## src/rtl/uart_tx_sched.sv

```systemverilog
// Round-robin scheduler that shares one uart_tx among N_REQ requesters.
// Each frame is guarded by a watchdog, and every frame is followed by a one-cycle gap.
module uart_tx_sched #(
    parameter int N_REQ       = 4,
    parameter int TIMEOUT_CYC = 65535,
    parameter int IDW         = 2
) (
    input  logic                 clk,
    input  logic                 areset_n,
    input  logic [N_REQ-1:0]     req,
    input  logic [8*N_REQ-1:0]   req_data,
    output logic [N_REQ-1:0]     ack,
    output logic                 err,
    output logic [IDW-1:0]       err_id,
    output logic                 tx_start,
    output logic [7:0]           tx_data,
    input  logic                 tx_done,
    output logic [IDW-1:0]       gnt_id,
    output logic                 busy
);
    // state | meaning
    // IDLE  | waiting for any request, arbitrating from rr_ptr
    // SEND  | frame in flight, tx_start high, watchdog running
    // GAP   | single cycle with tx_start low before the next arbitration
    typedef enum logic [1:0] {IDLE, SEND, GAP} state_t;

    localparam logic [15:0] WDOG_LAST = 16'(TIMEOUT_CYC - 1);
    localparam logic [IDW:0] N_WRAP  = (IDW+1)'(N_REQ);

    state_t           state_q, state_d;
    logic [IDW-1:0]   rr_ptr_q, rr_ptr_d;
    logic [15:0]      wdog_q, wdog_d;
    logic             tx_start_q, tx_start_d;
    logic [7:0]       tx_data_q, tx_data_d;
    logic [N_REQ-1:0] ack_q, ack_d;
    logic             err_q, err_d;
    logic [IDW-1:0]   err_id_q, err_id_d;
    logic [IDW-1:0]   gnt_id_q, gnt_id_d;

    logic             sel_found;
    logic [IDW-1:0]   sel_idx;
    logic [IDW:0]     cand;

    function automatic logic [IDW-1:0] next_idx(input logic [IDW-1:0] idx);
        return (idx == IDW'(N_REQ - 1)) ? '0 : idx + 1'b1;
    endfunction

    // Scanning downward lets the lowest offset from rr_ptr win.
    always_comb begin
        sel_found = 1'b0;
        sel_idx   = '0;
        cand      = '0;
        for (int k = N_REQ - 1; k >= 0; k--) begin
            cand = {1'b0, rr_ptr_q} + (IDW+1)'(k);
            if (cand >= N_WRAP) begin
                cand = cand - N_WRAP;
            end
            if (req[cand[IDW-1:0]]) begin
                sel_found = 1'b1;
                sel_idx   = cand[IDW-1:0];
            end
        end
    end

    always_comb begin
        state_d    = state_q;
        rr_ptr_d   = rr_ptr_q;
        wdog_d     = wdog_q;
        tx_start_d = tx_start_q;
        tx_data_d  = tx_data_q;
        ack_d      = '0;
        err_d      = 1'b0;
        err_id_d   = err_id_q;
        gnt_id_d   = gnt_id_q;
        case (state_q)
            IDLE: begin
                if (sel_found) begin
                    state_d    = SEND;
                    gnt_id_d   = sel_idx;
                    tx_data_d  = req_data[{sel_idx, 3'b000} +: 8];
                    tx_start_d = 1'b1;
                    wdog_d     = '0;
                end
            end
            SEND: begin
                wdog_d = wdog_q + 16'd1;
                if (tx_done) begin
                    ack_d      = {{(N_REQ-1){1'b0}}, 1'b1} << gnt_id_q;
                    tx_start_d = 1'b0;
                    rr_ptr_d   = next_idx(gnt_id_q);
                    state_d    = GAP;
                // Abort on the edge where the count would reach its last value.
                end else if (wdog_q + 16'd1 == WDOG_LAST) begin
                    err_d      = 1'b1;
                    err_id_d   = gnt_id_q;
                    tx_start_d = 1'b0;
                    rr_ptr_d   = next_idx(gnt_id_q);
                    state_d    = GAP;
                end
            end
            GAP: begin
                state_d = IDLE;
            end
            default: begin
                state_d = IDLE;
            end
        endcase
    end

    always_ff @(posedge clk or negedge areset_n) begin
        if (!areset_n) begin
            state_q    <= IDLE;
            rr_ptr_q   <= '0;
            wdog_q     <= '0;
            tx_start_q <= 1'b0;
            tx_data_q  <= 8'h00;
            ack_q      <= '0;
            err_q      <= 1'b0;
            err_id_q   <= '0;
            gnt_id_q   <= '0;
        end else begin
            state_q    <= state_d;
            rr_ptr_q   <= rr_ptr_d;
            wdog_q     <= wdog_d;
            tx_start_q <= tx_start_d;
            tx_data_q  <= tx_data_d;
            ack_q      <= ack_d;
            err_q      <= err_d;
            err_id_q   <= err_id_d;
            gnt_id_q   <= gnt_id_d;
        end
    end

    assign ack      = ack_q;
    assign err      = err_q;
    assign err_id   = err_id_q;
    assign tx_start = tx_start_q;
    assign tx_data  = tx_data_q;
    assign gnt_id   = gnt_id_q;
    assign busy     = (state_q != IDLE);

endmodule

```

## config.mk

```make
export PLATFORM = asap7
export DESIGN_NAME = uart_tx_sched
export DESIGN_NICKNAME = d
export VERILOG_FILES = /design/src/rtl/uart_tx_sched.sv
export SDC_FILE = /design/constraint.sdc
export NUM_CORES = 1
export LEC_CHECK = 0
export ABC_AREA = 1
export BUFFER_PORTS_ARGS = -buffer_cell BUFx2_ASAP7_75t_R
export CORE_MARGIN = 1.2
export CORE_UTILIZATION = 47
export CORNER = TC
export CTS_BUF_LIST = BUFx4_ASAP7_75t_R BUFx8_ASAP7_75t_R
export DETAILED_ROUTE_END_ITERATION = 8
export GPL_TIMING_DRIVEN = 0
export PLACE_DENSITY_LB_ADDON = 0.25
export SLEW_MARGIN = 20
export SYNTH_ARGS = -nofsm -noshare
export SYNTH_HDL_FRONTEND = slang
export SYNTH_SLANG_ARGS = --single-unit
```

## constraint.sdc

```tcl
# times in ps, capacitances in fF
create_clock -name clk -period 880 [get_ports clk]
set_input_delay 44 -clock clk [delete_from_list [all_inputs] [get_ports clk]]
set_output_delay 44 -clock clk [all_outputs]
set_load 1 [all_outputs]
```

## Yosys cells after proc, flatten, opt, wreduce, memory -nomap -nowiden

Index checks and enable logic that the tools add are counted.

- Bits in registers: 38
- Latch bits: 0
- Memory bits (writable): 0
- Bits in read-only memories: 0
- Output and inout bits: 19
- Memories: 0

- Add/subtract/negate cells: 9
- Multipliers: 0
- Divide/modulo/power cells: 0
- Magnitude comparators: 8
- Eq/ne operators: 5
- Shift operators: 2
- Muxes and demuxes: 38
- Bitwise gates (word level): 1
- Reduce and logical (&&, ||, !) cells: 10

Operators with widths:

| cell | number |
|---|---|
| case mux 16 bit (2 select lines) | 1 |
| indexed part select 32 x 6 -> 8 bit | 1 |
| two-way mux 2 bit | 14 |
| adder 16 x 1 -> 16 bit (second input constant) | 1 |
| equality test 16 bit (second input constant) | 1 |
| two-way mux 16 bit | 1 |
| two-way mux 1 bit | 14 |
| less-than comparator 2 x 3 -> 1 bit (second input constant) | 4 |
| >= comparator 3 bit (second input constant) | 3 |
| binary-select mux 1 bit (select 2 bit) | 4 |
| two-way mux 4 bit | 2 |
| AND reduction 2 bit | 4 |
| subtractor 2 x 1 -> 2 bit (second input constant) | 4 |
| adder 2 x 2 -> 3 bit (second input constant) | 2 |
| AND reduction 3 bit | 2 |
| nonzero test 2 bit | 3 |
| case mux 2 bit (2 select lines) | 1 |
| left shift 1 x 2 -> 4 bit (first input constant) | 1 |
| adder 2 x 1 -> 3 bit (second input constant) | 1 |
| >= comparator 2 x 3 -> 1 bit (second input constant) | 1 |
| inequality test 3 bit (second input constant) | 1 |
| adder 2 x 1 -> 2 bit (second input constant) | 1 |
| equality test 2 x 1 -> 1 bit (second input constant) | 1 |
| equality test 2 bit (second input constant) | 1 |
| other kinds (4) | 4 |

## Logic depth before layout (Yosys ltp)

Gate-level depths: netlist of the first run.

- Depth in word-level cells: 11
- Mapped depth: 13
- Mapped depth without buffers: 12

## Least setup slack after synthesis of the first run

OpenSTA, ideal clock, no wires.

- Path kind: flip-flop to flip-flop
- From: reg rr_ptr_q[0]
- To: reg tx_data_q[6], in the netlist tx_data[6]
- Data arrival time: 317.7 ps
- Required time: 855.7 ps
- Setup slack: 538.0 ps
- Stages on the path, launching flop included: 13
- Path buffers: 1
- Period minus slack after synthesis: 342.0 ps
- Cell sequence: DFFASRHQNx1 > AND2x4 > AOI21x1 > NOR2x1 > INVx2 > NAND2x1 > AOI21x1 > OAI21x1 > NAND2x2 > BUFx6f > AO21x1 > NOR2x1 > OAI21x1

- Cells in the longest elaborated chain, start to end: 10
- Elaborated cells on any way between the ends: 33
- Those cells by class: 7 x add/sub; 4 x order compare; 1 x shift; 20 x mux; 1 x reduce/logical

Ends and longest elaborated chain:

| item | line | RTL |
|---|---|---|
| from (decl) | 31 | `logic [IDW-1:0] rr_ptr_q, rr_ptr_d;` |
| from (signal assigned) | 123 | `rr_ptr_q <= rr_ptr_d;` |
| adder 2 x 2 -> 3 bit | 54 | `cand = {1'b0, rr_ptr_q} + (IDW+1)'(k);` |
| >= comparator 3 bit or subtractor 2 x 1 -> 2 bit (tied branches) | 55, 56 |  |
| two-way mux 2 bit | 55 | `if (cand >= N_WRAP) begin` |
| binary-select mux 1 bit (select 2 bit) | 58 | `if (req[cand[IDW-1:0]]) begin` |
| two-way mux 1 bit (not written as such) | 58 |  |
| two-way mux 2 bit or two-way mux 1 bit (tied branches) (4 in a row) | 58 |  |
| indexed part select 32 x 6 -> 8 bit or AND reduction 2 bit (tied branches) | -- |  |
| to (signal assigned) | 126 | `tx_data_q <= tx_data_d;` |
| to (decl) | 34 | `logic [7:0] tx_data_q, tx_data_d;` |

Several ways; a longest one is shown, not always the timed one. The select of a mux whose other input is x is not followed.
A chain may end at the register's enable or synchronous reset.

## Worst setup path in the final report of the first run

Ends and elaborated chain as after synthesis.

==> results of run 1 <==
-- state kept, by name, summed over array words and instances (netlist names) --
register and cells:
wdog_q 16, rr_ptr_q 2, err 1, gnt_id 2
ack 4, tx_data 8, err_id 2, tx_start 1
state_q 2
-- worst paths after layout --
path / from / slack, ps / end / cells past startpoint
worst min register to register: tx_start / 58 / tx_start / 1
min in group clk: req_data[19] / 22 / tx_data[3] / 4
worst max register to register: rr_ptr_q[0] / 500 / tx_data[6] / 12
worst min-delay path: areset_n / 15 / wdog_q[0] / 1
worst max-delay path: rr_ptr_q[0] / 500 / tx_data[6] / 12
max in group asynchronous: areset_n / 828 / rr_ptr_q[1] / 1
-- area by class of cell --
cell class	instances	area [um^2]	area share
sequential	38	14.4	0.276
buffer	12	1.12	0.0215
inverter	71	3.18	0.0609
tap	70	2.04	0.0391
clock buffer	5	0.510	0.00978
tie	38	1.66	0.0319
multi-input combinational	228	24.9	0.477
clock inverter	3	0.190	0.00363
timing repair buffer	57	4.16	0.0797
-- metrics by stage --
step / hold WS [ps] / util / worst slack, ps
2_1_floorplan: 22.8 / - / 538
3_3_place_gp: 57.7 / 0.570 / 509
3_5_place_dp: 58.8 / 0.570 / 504
4_1_cts: 17.9 / 0.578 / 503
5_1_grt: 19.8 / 0.578 / 485
6_report: 14.7 / 0.578 / 500
-- layer usage --
layer | GRT usage | part of all wire
M6 | 0 | 0
M4 | 0.0319 | 0.12
M5 | 0.0204 | 0.036
M7 | 0 | 0
M3 | 0.139 | 0.46
M2 | 0.159 | 0.38
-- cells by family (layout without fill, tap and decap cells) --
| group | after synthesis | count (layout) | synth area share |
|---|---|---|---|
| buffers and inverters | 83 | 148 | 0.0985 |
| DFF | 38 | 38 | 0.330 |
| AOI/OAI and AO/OA | 79 | 79 | 0.199 |
| other | 1 | 38 | 0.00100 |
| xor gates and xnor gates | 5 | 5 | 0.0184 |
| and+or+nand+nor | 144 | 144 | 0.353 |
-- cell usage in the layout (no fill, tap or decap) --
cell type / count
AND2x2: 11
AND2x4: 1
AND3x1: 19
AND4x1: 4
AND4x2: 1
AO21x1: 16
AO21x2: 3
AO32x1: 15
AOI21x1: 9
BUFx2: 64
BUFx3: 2
BUFx4: 5
BUFx6f: 3
DFFASRHQNx1: 38
INVx1: 67
INVx2: 5
INVx3: 2
NAND2x1: 35
NAND2x2: 11
NAND3x1: 9
NAND3x2: 2
NOR2x1: 35
NOR2x2: 4
NOR3x1: 6
NOR3x2: 1
OAI21x1: 36
OR3x1: 1
OR4x1: 3
OR4x2: 1
TIEHIx1: 38
XOR2x2: 5
-- power breakdown --
part	leakage, nW	switching (mW)	internal (mW)
clock network	0.776	0.0176	0.0113
registers	6.00	0.00925	0.0580
logic	27.4	0.124	0.0812
==> impl_metrics.csv, run 1 <==
group,metric,value,unit
run_status,status,"finished clean",
timing,relSlewSlack,0.467,
setup_path,cp_max_fo,10,
clock_network,cts_tree,"done",
layout,fin_area,52.2,um^2
synthesis,ys_types,30,
global_routing,grt_max_degree,39,
placed_design,port_buffers,57,
synthesis,async_flop_share,1.00,
synthesis,synthCells,350,
drt,drt_wl_total,838,um
placed_design,dp_hpwl,676,um
clock_network,cts_buffers,5,
timing,min_period,380,ps
layout,diodes,0,
placed_design,placed_cells,514,
synthesis,synth_top_cell_area_share,0.330,
setup_path,cpMostUsedCell,"OAI21x1",
power,power.leakage,34.2,nW
setup_path,path_class,"flip-flop to flip-flop",
setup_path,worst-path-buf-inv,3,
clock_network,postCtsSetupBuffers,0,
setup_path,cp_top_family,"compound AO/OA/AOI/OAI gates",
power,power_density,5770,nW/um^2
floorplanning,initial_core_util,0.483,
power,p_total,0.301,mW
clock_network,ctsResizeCount,0,
timing,tns,0,ps
global_routing,gr-usage-all-layers,0.0716,
synthesis,yosysWarnings,1,
global_routing,grt_pass1_vias,3080,
clock_network,cts.sinks,38,
placed_design,placed_cell_area,51.5,um^2
clock_network,cts_hold_repair.buffers,0,
drt,vias,3237,
clock_network,cts_max_level,2,
synthesis,syn_avg_cell_area,0.125,um^2
setup_path,required,918,ps
layout,synthToLayoutAreaGrowth,19.5,%
clock_network,cts_buffer_depth,2,
drt,m4_wirelength,101,um
drt,wl_per_cell,1.61,um
drt,drt-m2-wl,318,um
timing,skew,4.16,ps
floorplanning,die_w,12.0,um
synthesis,synth_area_leaders,"DFFASRHQNx1 (33%), OAI21x1 (9.6%), NAND2x1 (7.0%), NOR2x1 (7.0%), INVx1 (6.7%)",
setup_path,slowest_stage,"DFFASRHQNx1",
synthesis,ys_ff_latch,38,
synthesis,synth_most_common_cell,"INVx1",
layout,fill_cells,501,
timing,worstMarginPinSlew,171,ps
timing,fin_crit_sh,0.431,
run,maxCapViolCount,0,
layout,finalNetCount,490,
floorplanning,io_pins,58,
timing,rsz0062_at_grt,"false",
clock_network,cts-root-buf,"BUFx4",
timing,setup_violations,0,
timing,hold_violations,0,
layout,stdcell_count,522,
clock_network,path_clk_slew,25,ps
drt,ant_nets,0,
setup_path,worst_path_largest_cell_delay,87,ps
floorplanning,fp.dieH,12.0,um
setup_path,arrival,418,ps
floorplanning,die_area,145,um^2
synthesis,synth.top_cells.by_count,"INVx1 (67), DFFASRHQNx1 (38), OAI21x1 (36), NAND2x1 (35), NOR2x1 (35)",
floorplanning,core-area,90.3,um^2
drt,wl_m3,387,um
drt,drt_pass1_iterations,4,
power,peakVddDrop,1.77,mV
synthesis,synth-main-ff-cell,"DFFASRHQNx1",
global_routing,grt_pass1_wl,1.41,mm
layout,layout-drive-gt1-share,0.268,
synthesis,syn_area,43.7,um^2
setup_path,crit_chain,"INVx3 > AOI21x1 > NOR2x1 > INVx2 > NAND2x1 > AOI21x1 > OAI21x1 > NAND2x2 > BUFx6f > OAI21x1 > OAI21x1 > OAI21x1",
drt,drc_errors,0,
synthesis,yosysSeqAreaShare,0.330,
timing,slew_viol_final,0,
placed_design,gp_congestion,0.550,
timing,max_freq,2630,MHz
clock_network,clock_latency,56,ps
setup_path,worst_setup_path_end_kind,"flip-flop",
drt,drt_iter0_markers,64,
setup_path,crit_path_start_kind,"flip-flop",
drt,viasPerCell,6.20,
min_path,hold_class,"input pin to asynchronous set/reset pin",
floorplanning,rows,35,
global_routing,grt_overflow_total,0,
synthesis,synth_top_area_cell,"DFFASRHQNx1",
No activity file was read; power rests on OpenSTA's default activity.
==> run 2: changes to the inputs <==
==> constraint.sdc (replaced) <==
# times in ps, capacitances in fF
create_clock -name clk -period 390 [get_ports clk]
set_input_delay 19.5 -clock clk [delete_from_list [all_inputs] [get_ports clk]]
set_output_delay 19.5 -clock clk [all_outputs]
set_load 1 [all_outputs]
==> run 2 against run 1 <==
Net effect:
- fmax grew 3.9%
- flip-flop and latch count is the same
- non-clock buffer count grew 13
- hold slack lost 14 ps
- combinational power grew 130%
==> impl_metrics.csv, run 2 (synthesis results as in run 1) <==
group,metric,value,unit
drt,drt_wl_total,850,um
timing,max_freq,2740,MHz
timing,rsz0062_at_grt,"false",
clock_network,cts-root-buf,"BUFx4",
power,pwr-share-seq,0.217,
floorplanning,initial_core_util,0.483,
drt,viasPerCell,6.14,
layout,max_flop_register,"wdog_q",
clock_network,clock_latency,56,ps
layout,layout-drive-gt1-share,0.288,
clock_network,cts_buffer_depth,2,
floorplanning,fp.dieH,12.0,um
run,maxCapViolCount,0,
clock_network,cts_tree,"done",
timing,relSlewSlack,0.464,
drt,drt_iter0_markers,59,
clock_network,cts.sinks,38,
layout,finalNetCount,503,
layout,fin_util,0.588,
run_status,status,"finished clean",
timing,fin_crit_sh,0.937,
setup_path,reg2reg_depth,11,
power,peakVddDrop,3.93,mV
drt,wl_per_cell,1.59,um
drt,drc_errors,0,
power,p_total,0.683,mW
floorplanning,die_w,12.0,um
placed_design,placed_cell_area,51.5,um^2
layout,stdcell_count,535,
clock_network,cts_buffers,5,
global_routing,gr-usage-all-layers,0.0724,
power,power_density,12900,nW/um^2
layout,layout_common_cells,"BUFx2 (76), INVx1 (67), DFFASRHQNx1 (38), TIEHIx1 (38), OAI21x1 (36)",
layout,largest_reg_flops,16,
setup_path,cp_max_fo,10,
layout,final_common_cell,"BUFx2",
timing,skew,4.01,ps
timing,slew_viol_final,0,
timing,min_period,366,ps
drt,drt_pass1_iterations,3,
timing,setup_ws,24.5,ps
power,internal_power,0.343,mW
clock_network,path_clk_slew,24,ps
placed_design,dp_hpwl,676,um
timing,tns,0,ps
floorplanning,rows,35,
setup_path,required,428,ps
layout,synthToLayoutAreaGrowth,21.7,%
placed_design,placed_cells,514,
floorplanning,io_pins,58,
placed_design,dp_worst_setup_slack,13.5,ps
drt,ant_nets,0,
timing,hold_slack,0.478,ps
setup_path,arrival,403,ps
power,p_switching,0.340,mW
global_routing,grt_overflow_total,0,
setup_path,crit_path_start_kind,"flip-flop",
global_routing,grt_max_degree,39,
power,p_clk_frac,0.096,
floorplanning,core-area,90.3,um^2
min_path,hold_class,"input pin to flip-flop",
timing,hold_violations,0,
global_routing,grt_pass1_wl,1.43,mm
power,power.leakage,35.1,nW
clock_network,cts_max_level,2,
setup_path,worst_setup_path_end_kind,"flip-flop",
power,pwr-share-comb,0.687,
min_path,min_delay_path_depth,4,
floorplanning,die_area,145,um^2
global_routing,grt_pass1_vias,3117,
drt,vias,3287,
timing,worstMarginPinSlew,171,ps
timing,setup_violations,0,
placed_design,gp_congestion,0.550,
placed_design,port_buffers,57,
layout,diodes,0,
power,swShare,0.498,
setup_path,path_class,"flip-flop to flip-flop",
layout,fin_area,53.1,um^2
run 2: cell count changes in the layout (fill, tap and decap cells not counted), sizes merged:
cell,delta
BUF,+13
run 2: routing by layer:
metal / track usage / vias to the layer above / part of all wire / wire [um]
M1: - / 1318 / - / -
M2: 0.161 / 1774 / 0.39 / 331
M3: 0.140 / 165 / 0.47 / 396
M4: 0.0300 / 30 / 0.11 / 91
M5: 0.0223 / 0 / 0.035 / 30
M6: 0 / 0 / 0 / 0
M7: 0 / - / 0 / 0
run 2: cell type report:
class,instances,area [um^2]
sequential,38,14.4
inverter,71,3.18
fill,496,37.2
tap,70,2.04
multi-input combinational,228,24.9
buffer,12,1.12
clock buffer,5,0.510
timing repair buffer,70,5.12
tie,38,1.66
clock inverter,3,0.190
run 2: worst max-delay path, stage by stage (launching register included):
cell         delay, ps
DFFASRHQNx1         80
INVx1               39
NOR2x1              29
INVx2               16
NAND2x1             15
AOI21x1             16
OAI21x1             34
NAND2x2             37
BUFx6f              31
AO21x1              22
NOR2x1              12
OAI21x1             13
run 2: path summary, 6_finish.rpt:
path	slack (ps)	end	start
setup / recovery	24	tx_data[6]	rr_ptr_q[1]
hold / removal	0.5	tx_data[5]	req_data[29]
setup reg to reg	24	tx_data[6]	rr_ptr_q[1]
hold reg to reg	58	tx_start	tx_start
max in group asynchronous	346	rr_ptr_q[1]	areset_n
min in group asynchronous	5	wdog_q[0]	areset_n
run 2: timing repair:
action | 4_1_cts | 5_1_grt
hold buffers | 12 | 0
setup endpoints to repair | 0 | 8
gates resized for setup | 0 | 0
setup buffers | 0 | 1
hold endpoints to repair | 46 | 0
run 2: power by group through the flow:
stage                     registers, mW  logic, mW  clock network [mW]
after detailed placement          0.155      0.463                   0
after floorplan                   0.153      0.391                   0
final                             0.149      0.469              0.0652
after global placement            0.154      0.459                   0
after global routing              0.150      0.494              0.0696
after CTS                         0.152      0.466              0.0658
==> run 3: changes to the inputs <==
--- a/config.mk
+++ b/config.mk
@@ -13,6 +13,7 @@
 export CTS_BUF_LIST = BUFx4_ASAP7_75t_R BUFx8_ASAP7_75t_R
 export DETAILED_ROUTE_END_ITERATION = 8
 export GPL_TIMING_DRIVEN = 0
+export HOLD_SLACK_MARGIN = 2.0
 export PLACE_DENSITY_LB_ADDON = 0.25
 export SLEW_MARGIN = 20
 export SYNTH_ARGS = -nofsm -noshare
==> run 3 against run 2 <==
Net effect:
- routed wire length is 3.1% higher
- hold slack better by 2.3 ps
- cell area is 1.8% higher
- cell count is 2.4% higher
- first-iteration DRC count is 10% lower
- via count is 1.6% higher
- count of clock-buffer cells in the layout stayed put
- clock skew is 0.16 ps lower
- global-route usage is 0.22 points higher
- die area stayed put
- critical path type unchanged
- critical endpoint unchanged
- largest cell class unchanged
==> impl_metrics.csv, run 3 (synthesis results as in run 1) <==
group,metric,value,unit
floorplanning,die_w,12.0,um
power,peakVddDrop,4.02,mV
drt,viasPerCell,6.09,
clock_network,cts_buffer_depth,2,
global_routing,grt_overflow_total,0,
timing,min_period,366,ps
drt,m4_wirelength,81,um
clock_network,cts-root-buf,"BUFx4",
timing,slew_viol_final,0,
timing,rsz0062_at_grt,"false",
drt,drt-m2-wl,345,um
layout,max_flop_register,"wdog_q",
run,maxCapViolCount,0,
placed_design,dp_worst_setup_slack,13.5,ps
layout,layout_common_cells,"BUFx2 (89), INVx1 (67), DFFASRHQNx1 (38), TIEHIx1 (38), OAI21x1 (36)",
drt,vias,3338,
layout,synthToLayoutAreaGrowth,23.9,%
timing,worstMarginPinSlew,172,ps
layout,layout-drive-gt1-share,0.308,
clock_network,cts_max_level,2,
drt,wl_m3,418,um
timing,skew,3.86,ps
clock_network,cts_buffers,5,
global_routing,grt_pass1_vias,3206,
drt,wl_per_cell,1.60,um
drt,ant_nets,0,
setup_path,crit_path_start_kind,"flip-flop",
placed_design,port_buffers,57,
drt,drt_pass1_iterations,3,
drt,drt_iter0_markers,53,
setup_path,cp_max_fo,10,
global_routing,gr-usage-all-layers,0.0746,
drt,drc_errors,0,
floorplanning,die_area,145,um^2
timing,setup_violations,0,
timing,max_freq,2730,MHz
run_status,status,"finished clean",
setup_path,arrival,404,ps
global_routing,grt_pass1_wl,1.47,mm
timing,fin_crit_sh,0.939,
clock_network,cts.sinks,38,
floorplanning,initial_core_util,0.483,
layout,finalNetCount,516,
global_routing,grt_max_degree,39,
timing,tns,0,ps
floorplanning,core-area,90.3,um^2
setup_path,r2r-end,"tx_data[6]",
floorplanning,io_pins,58,
clock_network,path_clk_slew,23,ps
floorplanning,fp.dieH,12.0,um
min_path,hold_class,"input pin to flip-flop",
timing,hold_violations,0,
setup_path,r2r_start,"rr_ptr_q[1]",
setup_path,r2r_slack,24,ps
layout,largest_reg_flops,16,
min_path,hold_end,"tx_data[2]",
layout,fin_util,0.599,
setup_path,reg2reg_depth,11,
layout,final_common_cell,"BUFx2",
timing,hold_slack,2.76,ps
clock_network,cts_tree,"done",
power,power.leakage,36.0,nW
setup_path,required,427,ps
placed_design,dp_hpwl,676,um
power,power_density,12700,nW/um^2
timing,setup_ws,23.8,ps
layout,diodes,0,
floorplanning,rows,35,
setup_path,path_class,"flip-flop to flip-flop",
drt,drt_wl_total,876,um
placed_design,gp_congestion,0.550,
min_path,min_delay_path_depth,5,
min_path,hp-start,"req_data[2]",
timing,relSlewSlack,0.464,
power,p_total,0.686,mW
setup_path,worst_setup_path_end_kind,"flip-flop",
clock_network,clock_latency,56,ps
run 3: metrics by stage:
step                cells  cell area, um^2
global route          548             54.1
detailed placement    514             51.5
CTS                   546             53.9
floorplan             387             45.3
global placement      514             51.5
finish                548             54.1
run 3: critical path, stage by stage (launching register included):
cell	delay [ps]
DFFASRHQNx1	80
INVx1	39
NOR2x1	29
INVx2	16
NAND2x1	15
AOI21x1	16
OAI21x1	34
NAND2x2	37
BUFx6f	31
AO21x1	22
NOR2x1	12
OAI21x1	13
run 3: cell type report:
cell class              count  area, um^2
fillers                   493        36.2
multi-input cells         228        24.9
flip-flops and latches     38        14.4
repair buffers             83        6.07
inverters                  71        3.18
well taps                  70        2.04
tie cells                  38        1.66
plain buffers              12        1.12
clock buffers               5       0.510
clock inverters             3       0.190
run 3: report_power, final:
part           internal [mW]  switching (mW)  total (mW)  leakage [nW]
Sequential             0.131          0.0177       0.149          6.00
Clock                 0.0256          0.0393      0.0649         0.776
Combinational          0.188           0.284       0.472          29.3
run 3: layer usage:
metal,vias up,GRT usage,part of all wire
M7,-,0,0
M2,1805,0.167,0.39
M6,0,0,0
M3,161,0.149,0.48
M1,1344,-,-
M5,0,0.0223,0.034
M4,28,0.0249,0.092
run 3: what timing repair did:
action	4_1_cts	5_1_grt
hold buffers	24	1
endpoints found under the setup margin	0	8
endpoints found under the hold margin	46	1
setup buffers	0	1
resized for setup	0	0
run 3: worst max path at each step:
stage / from / end / slack, ps / depth (start not counted)
5_1_grt: rr_ptr_q[1] / tx_data[6] / 6 / 11
3_5_place_dp: rr_ptr_q[0] / tx_data[4] / 14 / 12
2_1_floorplan: rr_ptr_q[0] / tx_data[6] / 48 / 12
6_report: rr_ptr_q[1] / tx_data[6] / 24 / 11
4_1_cts: rr_ptr_q[0] / tx_data[0] / 13 / 12
3_3_place_gp: rr_ptr_q[0] / tx_data[3] / 19 / 12
